**src/rtl/fetch_pkg.sv**
```systemverilog
// Shared types and constants for the instruction-fetch stage.
// IFETCH_MISALIGN_TRAP_EN adds the FAULT state for misaligned jump/branch targets.
package fetch_pkg;

  localparam int unsigned XLEN_DEF     = 32;
  localparam logic [31:0] INST_NOP     = 32'h0000_0013;
  localparam logic [31:0] RESET_PC_DEF = 32'h0000_0000;

  typedef enum logic [2:0] {
    ST_IDLE,
    ST_REQ,
    ST_WAIT,
`ifdef IFETCH_MISALIGN_TRAP_EN
    ST_HOLD,
    ST_FAULT
`else
    ST_HOLD
`endif
  } fetch_state_t;

endpackage

```
**src/rtl/next_pc_mux.sv**
```systemverilog
// Next-PC selection: sequential pc+4 or word-aligned ALU target, plus misalignment detect.
module next_pc_mux
  import fetch_pkg::*;
#(
  parameter int unsigned XLEN = XLEN_DEF
) (
  input  logic [XLEN-1:0] pc,
  input  logic            pc_sel,
  input  logic [XLEN-1:0] alu_result,
  output logic [XLEN-1:0] pc_plus4,
  output logic [XLEN-1:0] next_pc,
  output logic            misaligned
);

  // Sequential successor wraps naturally modulo 2^XLEN.
  assign pc_plus4   = pc + XLEN'(4);
  assign next_pc    = pc_sel ? {alu_result[XLEN-1:2], 2'b00} : pc_plus4;
  assign misaligned = pc_sel & (|alu_result[1:0]);

endmodule

```
**src/rtl/inst_fetch.sv**
```systemverilog
// Instruction-fetch stage: owns the PC, fetches one word over req/gnt/rvalid, holds it until retire.
// IFETCH_MISALIGN_TRAP_EN: misaligned taken targets enter a sticky FAULT state instead of being aligned.
module inst_fetch
  import fetch_pkg::*;
#(
  parameter int unsigned     XLEN     = XLEN_DEF,
  parameter logic [XLEN-1:0] RESET_PC = XLEN'(RESET_PC_DEF)
) (
  input  logic            clk,
  input  logic            rst_n,
  output logic            imem_req,
  output logic [XLEN-1:0] imem_addr,
  input  logic            imem_gnt,
  input  logic            imem_rvalid,
  input  logic [31:0]     imem_rdata,
  output logic [31:0]     inst,
  output logic            inst_valid,
  output logic [XLEN-1:0] pc,
  output logic [XLEN-1:0] pc_plus4,
  input  logic            retire,
  input  logic            PCSel,
  input  logic [XLEN-1:0] alu_result,
  output logic            fetch_fault
);

  fetch_state_t    state, state_nxt;
  logic [XLEN-1:0] pc_nxt;
  logic [XLEN-1:0] next_pc;
  logic [31:0]     inst_nxt;
  logic            target_misaligned;

  next_pc_mux #(.XLEN(XLEN)) u_next_pc_mux (
    .pc         (pc),
    .pc_sel     (PCSel),
    .alu_result (alu_result),
    .pc_plus4   (pc_plus4),
    .next_pc    (next_pc),
    .misaligned (target_misaligned)
  );

  assign imem_addr = pc;

  // Next-state, next-PC and instruction capture.
  always_comb begin
    state_nxt = state;
    pc_nxt    = pc;
    inst_nxt  = inst;
    case (state)
      ST_IDLE: state_nxt = ST_REQ;
      ST_REQ:  if (imem_gnt) state_nxt = ST_WAIT;
      ST_WAIT: begin
        if (imem_rvalid) begin
          inst_nxt  = imem_rdata;
          state_nxt = ST_HOLD;
        end
      end
      ST_HOLD: begin
        if (retire) begin
`ifdef IFETCH_MISALIGN_TRAP_EN
          if (target_misaligned) begin
            pc_nxt    = alu_result;
            state_nxt = ST_FAULT;
          end else begin
            pc_nxt    = next_pc;
            state_nxt = ST_REQ;
          end
`else
          pc_nxt    = next_pc;
          state_nxt = ST_REQ;
`endif
        end
      end
`ifdef IFETCH_MISALIGN_TRAP_EN
      ST_FAULT: state_nxt = ST_FAULT;
`endif
      default: state_nxt = ST_IDLE;
    endcase
  end

  // State register; handshake qualifiers are registered copies of the next-state decode.
  always_ff @(posedge clk) begin
    if (!rst_n) begin
      state      <= ST_IDLE;
      pc         <= RESET_PC;
      inst       <= INST_NOP;
      inst_valid <= 1'b0;
      imem_req   <= 1'b0;
    end else begin
      state      <= state_nxt;
      pc         <= pc_nxt;
      inst       <= inst_nxt;
      inst_valid <= (state_nxt == ST_HOLD);
      imem_req   <= (state_nxt == ST_REQ);
    end
  end

`ifdef IFETCH_MISALIGN_TRAP_EN
  always_ff @(posedge clk) begin
    if (!rst_n) fetch_fault <= 1'b0;
    else        fetch_fault <= (state_nxt == ST_FAULT);
  end
`else
  logic unused_misaligned;
  assign unused_misaligned = target_misaligned;
  assign fetch_fault       = 1'b0;
`endif

endmodule

```
**config.mk**
```make
export PLATFORM = ihp-sg13g2
export DESIGN_NAME = inst_fetch
export DESIGN_NICKNAME = d
export VERILOG_FILES = /design/src/rtl/fetch_pkg.sv /design/src/rtl/next_pc_mux.sv /design/src/rtl/inst_fetch.sv
export SDC_FILE = /design/constraint.sdc
export NUM_CORES = 1
export LEC_CHECK = 0
export ABC_AREA = 0
export ABC_CLOCK_PERIOD_IN_PS = 1330
export BUFFER_PORTS_ARGS = -buffer_cell sg13g2_buf_2
export CORE_MARGIN = 18
export CORE_UTILIZATION = 47
export CTS_CLUSTER_SIZE = 8
export DETAILED_ROUTE_END_ITERATION = 10
export PLACE_DENSITY_LB_ADDON = 0.3
export SETUP_SLACK_MARGIN = 0.15
export SLEW_MARGIN = 30
export SYNTH_ARGS = -nofsm -noshare
export SYNTH_HDL_FRONTEND = slang
export SYNTH_HIERARCHICAL = 1
export SYNTH_SLANG_ARGS = --single-unit
```
**constraint.sdc**
```tcl
create_clock -name clk -period 1.33 [get_ports clk]
set_clock_uncertainty 0.1 [all_clocks]
set_input_delay 0.0665 -clock clk [delete_from_list [all_inputs] [get_ports clk]]
set_output_delay 0.0665 -clock clk [all_outputs]
set_load 0.01 [all_outputs]
```
==> results of run 1 <==
==> worst reg2reg max path, delay by kind of cell, from the launching register on <==
kind,cells,stage delay [ps]
AOI/OAI and AO/OA,1,130
buffers and inverters,5,430
DFF,1,190
muxes,1,100
and+or+nand+nor,4,560
==> repair_timing <==
action                                 4_1_cts  5_1_grt
hold buffers                                50        1
setup endpoints to repair                   53       73
endpoints found under the hold margin       50        1
gates resized for setup                     44       31
setup buffers                               33       14
gates cloned                                 0        0
pin swaps                                   41       29
==> metal layers <==
metal	GRT usage [%]	share of wire, %	wire length [um]
Metal3	14.57	39	9480
Metal5	0	0.22	54
Metal4	0.1070	3.7	889
Metal2	29.07	57	13770
==> registers in the layout (all words and copies together), names as in the netlist <==
name	count
imem_addr	32
state	2
imem_req	1
inst	32
inst_valid	1
==> cell usage in the layout, fill, tap and decap left out, types with 2 or more instances in the layout <==
master           n
buf_2          218
and2_1         132
buf_1          111
mux2_1          77
tiehi           68
dlygate4sd3_1   51
dfrbpq_1        49
buf_8           41
nand3_1         28
inv_1           19
nand2_1         19
dfrbpq_2        19
nand4_1         18
xnor2_1         17
o21ai_1         17
nor2b_1         16
xor2_1          12
or4_1           11
nor2_2           9
nand2b_1         8
buf_4            6
nor3_1           6
and3_1           5
and4_1           4
nor2_1           4
a22oi_1          4
a21oi_1          3
and4_2           3
nor3_2           3
nand3b_1         2
and3_2           2
nand2_2          2
buf_16           2
==> area by class of cell <==
type / instances / area (um^2)
clock buffers: 20 / 413.7
clock inverters: 12 / 65.32
fillers: 802 / 4587
inverters: 7 / 38.10
multi-input cells: 405 / 4717
flip-flops and latches: 68 / 3366
tie cells: 69 / 500.8
repair buffers: 409 / 4347
==> power by group through the flow <==
stage / registers [mW] / logic [mW] / clock network [mW]
after global placement: 2.85 / 0.374 / 0
after floorplan: 2.86 / 0.231 / 0
after detailed placement: 2.85 / 0.385 / 0
after CTS: 2.82 / 0.480 / 1.64
after global routing: 2.82 / 0.538 / 1.74
final: 2.82 / 0.499 / 1.60
==> metrics by stage <==
step	setup TNS (ps)	util (%)	setup slack [ps]	instances	power [mW]
2_1_floorplan	-51.05	-	-21.14	627	3.089
3_3_place_gp	-458.1	62.73	-55.09	860	3.224
3_5_place_dp	-723.4	62.73	-69.02	860	3.236
4_1_cts	-7854	72.66	-291.9	975	4.940
5_1_grt	-14370	74.57	-388.8	990	5.103
6_report	-9667	74.57	-279.2	990	4.924
==> worst min-delay path by stage <==
| stage | startpoint | to | slack (ps) | depth (start not counted) |
|---|---|---|---|---|
| 2_1_floorplan | imem_rvalid | state[0] | 80 | 2 |
| 3_3_place_gp | imem_rvalid | inst_valid | 160 | 3 |
| 3_5_place_dp | imem_rvalid | state[0] | 170 | 3 |
| 4_1_cts | alu_result[11] | imem_addr[11] | 0.3 | 4 |
| 5_1_grt | alu_result[11] | imem_addr[11] | 2 | 4 |
| 6_report | alu_result[11] | imem_addr[11] | 10 | 4 |
==> metrics.md, run 1 <==
| Metric | Value |
|---|---|
| Clk buf depth | 2 |
| Vias | 5,297 |
| Max incr delay on CP | 250 ps |
| Top Ports | 201 |
| Die height | 172.6 um |
| Clk sink count | 68 |
| Share of cells above drive strength 1 | 30.81% |
| Residual DRC count | 0 |
| Status | finished, violations left |
| Die X | 172.6 um |
| Initial Util | 48.64% |
| Max IR drop VDD | 4992 uV |
| Final Hold Viols | 0 |
| Avg Synthesized Cell Area | 15.67 um^2 |
| Slew HR | 88.89% |
| Setup Viol. Count Final | 51 |
| Clock share of power | 32.5% |
| Clock H-tree levels | 4 |
| CTS clk-pin slew, worst paths | 30 ps |
| Core box area | 18,040 um^2 |
| Largest net degree at the start of global routing | 17 |
| Worst skew pair latency | 330 ps |
| Period utilisation layout | 121.0% |
| First-pass GRT wire length | 35,880 um |
| CTS tree | done |
| WL per Instance | 24.44 um |
| Worst r2r src | imem_addr[10] |
| Gr usage total | 10.53% |
| DR pass1 iterations | 5 |
| Final Instance Area | 13,450 um^2 |
| Crit path max fanout | 5 |
| Yosys Warn Count | 4 |
| Crit. Startpoint | imem_addr[10] |
| Port-buffer cells | 197 |
| Max-fanout violation count | 1 |
| Failing checks | max-fanout violations, negative setup slack |
| WP data required | 1160 ps |
| Top delay family on crit path | simple AND/OR/NAND/NOR gates |
| Reported max-cap violation count | 0 |
| Worst slew pin tran | 278.7 ps |
| CP bufs+invs | 4 |
| RSZ-0062 raised after global routing | true |
| Number of stages on the worst setup path | 8 |
| # rows | 35 |
| Int Pwr | 4.052 mW |
| Minimum clock period | 1609 ps |
| Hpwl dp | 17,290 um |
| Psw | 0.8717 mW |
| WP data arrival | 1440 ps |
| Remaining global-route overflow | 0 |
| Initial antenna violation count | 0 |
| Setup crit start kind | register |
| ANT cells | 0 |
| Reg2Reg Setup Slack | -280 ps |
| Post-Syn Area | 8773 um^2 |
| Via-to-Cell Ratio | 5.351 |
| Worst hold margin | 9.517 ps |
| Number of global-route vias before repair | 5,201 |
| Post-synthesis instance total | 560 |
| CP Capture Type | primary output |
| Peak Freq | 621.4 MHz |
| CTS root buffer | buf_4 |
| Tap Cells | 0 |
| CP Cell Sequence | and4_2 > nand3_1 > buf_4 > buf_16 > buf_8 > nor2_2 > xor2_1 > buf_2 |
| Nets | 1,047 |
| Layout area overhead | 53.30% |
| CTS Buf Count | 17 |
| DRT antenna net count | 0 |
| R2R depth | 11 |
| Post-Route WL | 24,200 um |
| Worst setup margin | -279.2 ps |
| Hold Crit Class | input port to register |
| Placed cell areas | 11,310 um^2 |
| Combinational fraction of design power | 10.1% |
| Power Density | 366.2 nW/um^2 |
| Worst setup path end | pc_plus4[21] |
| Final GP Congestion | 0.5917 |
| Net Sw Frac | 17.70% |
| Crit path max-delay cell type | and4_2 |
| Flop pwr share | 57.3% |
| Max-slew violation count | 0 |
| Die area | 29,800 um^2 |
| DR iter-0 viols | 429 |
| Lkg Pwr | 407.7 nW |
| FF-to-FF End | imem_addr[21] |
| Crit Path Class | register to primary output |
No activity file was read; power rests on OpenSTA's default activity.
==> run 2: changes to the inputs <==
- SKIP_CTS_REPAIR_TIMING: unset -> 1
==> metrics.md, run 2 (synthesis gave the netlist of run 1 again) <==
| Metric | Value |
|---|---|
| Most frequent cells in the layout | buf_2 (214), and2_1 (131), buf_1 (117), mux2_1 (77), tiehi (68) |
| Post-Route WL | 23,100 um (-4.6%) |
| Final GP Congestion | 0.5917 (unchanged) |
| First-pass GRT wire length | 31,800 um (-11%) |
| Most common cell after layout, fill and taps aside | buf_2 |
| Power Density | 376.8 nW/um^2 (+2.9%) |
| Initial Util | 48.64% (unchanged) |
| DR pass1 iterations | 5 (unchanged) |
| Vias | 5,086 (-4.0%) |
| CTS tree | done |
| Residual DRC count | 0 (unchanged) |
| Max-slew violation count | 0 (unchanged) |
| DR iter-0 viols | 353 (-18%) |
| Clock H-tree levels | 4 (unchanged) |
| Worst skew pair latency | 330 ps (about the same) |
| Core box area | 18,040 um^2 (unchanged) |
| CP Cell Sequence | and4_2 > buf_1 > nand4_1 > buf_4 > or4_1 > xnor2_1 > buf_2 |
| Post-Place Cells | 860 (unchanged) |
| Die area | 29,800 um^2 (unchanged) |
| Worst setup margin | -343.8 ps (-64.63 ps) |
| # rows | 35 (unchanged) |
| Reported max-cap violation count | 0 (unchanged) |
| Gr usage total | 9.315% (-1.2 points) |
| Clock share of power | 32.5% (about the same) |
| Status | finished, violations left |
| Nets | 1,030 (-1.6%) |
| Share of cells above drive strength 1 | 29.70% (-1.1 points) |
| Minimum clock period | 1674 ps (+64.63 ps) |
| Peak Freq | 597.4 MHz (-3.9%) |
| WL per Instance | 23.74 um (-2.9%) |
| Largest net degree at the start of global routing | 17 (unchanged) |
| Placed cell areas | 11,310 um^2 (unchanged) |
| Setup TNS | -7409 ps (+2258 ps) |
| Layout area overhead | 48.25% |
| Die X | 172.6 um (unchanged) |
| Via-to-Cell Ratio | 5.227 (-2.3%) |
| ANT cells | 0 (unchanged) |
| Number of global-route vias before repair | 4,743 (-8.8%) |
| Clk sink count | 68 (unchanged) |
| Combinational fraction of design power | 9.9% (-0.2 points) |
| Crit path max fanout | 6 (+1) |
| Top Ports | 201 (unchanged) |
| Die height | 172.6 um (unchanged) |
| Worst slew pin tran | 264.2 ps (-14.45 ps) |
| Hold path depth | 5 (+1) |
| FILL cells | 840 (+4.7%) |
| Register area | 3366 um^2 (unchanged) |
| Failing checks | max-fanout violations, negative setup slack |
| Lkg Pwr | 423.1 nW (+3.8%) |
| Hold Crit Class | input port to register |
| Tap Cells | 0 (unchanged) |
| Metal3 WL | 9073 um (-4.3%) |
| Initial antenna violation count | 0 (unchanged) |
| Metal2 WL | 13,190 um (-4.3%) |
| Int Pwr | 4.043 mW (-0.23%) |
| Clk buf depth | 2 (unchanged) |
| CTS clk-pin slew, worst paths | 30 ps (about the same) |
| Area of the multi-input gates | 4723 um^2 (+0.12%) |
| Setup WS pre-CTS | -69.02 ps (unchanged) |
| Port-buffer cells | 197 (unchanged) |
| CTS root buffer | buf_4 |
| Setup Viol. Count Final | 47 (-7.8%) |
| Worst hold margin | 7.164 ps (-2.352 ps) |
| Max-fanout violation count | 1 (unchanged) |
| DRT antenna net count | 0 (unchanged) |
| Final Hold Viols | 0 (unchanged) |
| Max IR drop VDD | 6010 uV (+20%) |
| Net Sw Frac | 17.49% (-0.21 points) |
| RSZ-0062 raised after global routing | true |
| Psw | 0.8570 mW (-1.7%) |
| CP Capture Type | primary output |
| Setup crit start kind | register |
| R2R depth | 10 (-1) |
| Crit path max-delay cell type | and4_2 |
| Final Instance Area | 13,010 um^2 (-3.3%) |
| CTS Buf Count | 17 (unchanged) |
| Remaining global-route overflow | 0 (unchanged) |
| Crit Path Class | register to primary output |
| Flop pwr share | 57.6% (+0.3 points) |
| Metal4 wire len | 822 um (-7.5%) |
| WP data required | 1160 ps (about the same) |
| Hpwl dp | 17,290 um (unchanged) |
| Period utilisation layout | 125.9% (+4.9 points) |
| WP data arrival | 1510 ps (+70 ps) |
| Fin cells | 973 (-1.7%) |
| Max incr delay on CP | 240 ps (about the same) |
| Slew HR | 89.46% (+0.58 points) |
run 2: cell types whose count changed in the layout (fill, tap and decap cells not counted):
cell / delta
and2_1: -1
and3_1: -1
buf_1: +6
buf_8: -12
nor2_1: +1
buf_2: -4
and3_2: +1
buf_16: -2
nor3_2: +1
nor3_1: -1
and2_2: +1
dlygate4sd3_1: -5
nor2_2: -1
run 2: metal layers:
layer	share of wire, %	track usage, %	vias up
Metal1	-	-	2651
Metal5	0.069	0	-
Metal2	57	24.63	2278
Metal3	39	13.75	152
Metal4	3.6	0.1070	5
run 2: worst paths after layout:
kind                 start       endpoint  slack, ps
max           imem_addr[7]   pc_plus4[31]       -340
min          alu_result[2]   imem_addr[2]          7
min reg2reg       state[1]     inst_valid        250
max reg2reg   imem_addr[3]  imem_addr[21]       -190
run 2: worst max-delay path: cells and delay by family, from the launching register on:
kind / cells / cell delay [ps]
xor+xnor: 1 / 100
buf+inv: 3 / 330
flops: 1 / 180
simple gates: 3 / 570
run 2: cell type report:
| cell class | count | share of cell area (%) |
|---|---|---|
| multi-input cells | 405 | 36.31 |
| repair buffers | 392 | 29.98 |
| flip-flops and latches | 68 | 25.88 |
| tie cells | 69 | 3.850 |
| clock buffers | 20 | 3.181 |
| clock inverters | 12 | 0.5022 |
| inverters | 7 | 0.2930 |
run 2: power groups by stage:
stage	clock network (mW)	registers [mW]	logic [mW]
2_1_floorplan	0	2.86	0.231
3_5_place_dp	0	2.85	0.385
6_report	1.59	2.82	0.487
5_1_grt	1.74	2.82	0.527
3_3_place_gp	0	2.85	0.374
4_1_cts	1.64	2.82	0.387
run 2: metrics by stage:
| stage | util (%) | power (mW) |
|---|---|---|
| after floorplan | - | 3.089 |
| after global placement | 62.73 | 3.224 |
| final | 72.11 | 4.900 |
| after global routing | 72.11 | 5.087 |
| after detailed placement | 62.73 | 3.236 |
| after CTS | 65.38 | 4.847 |
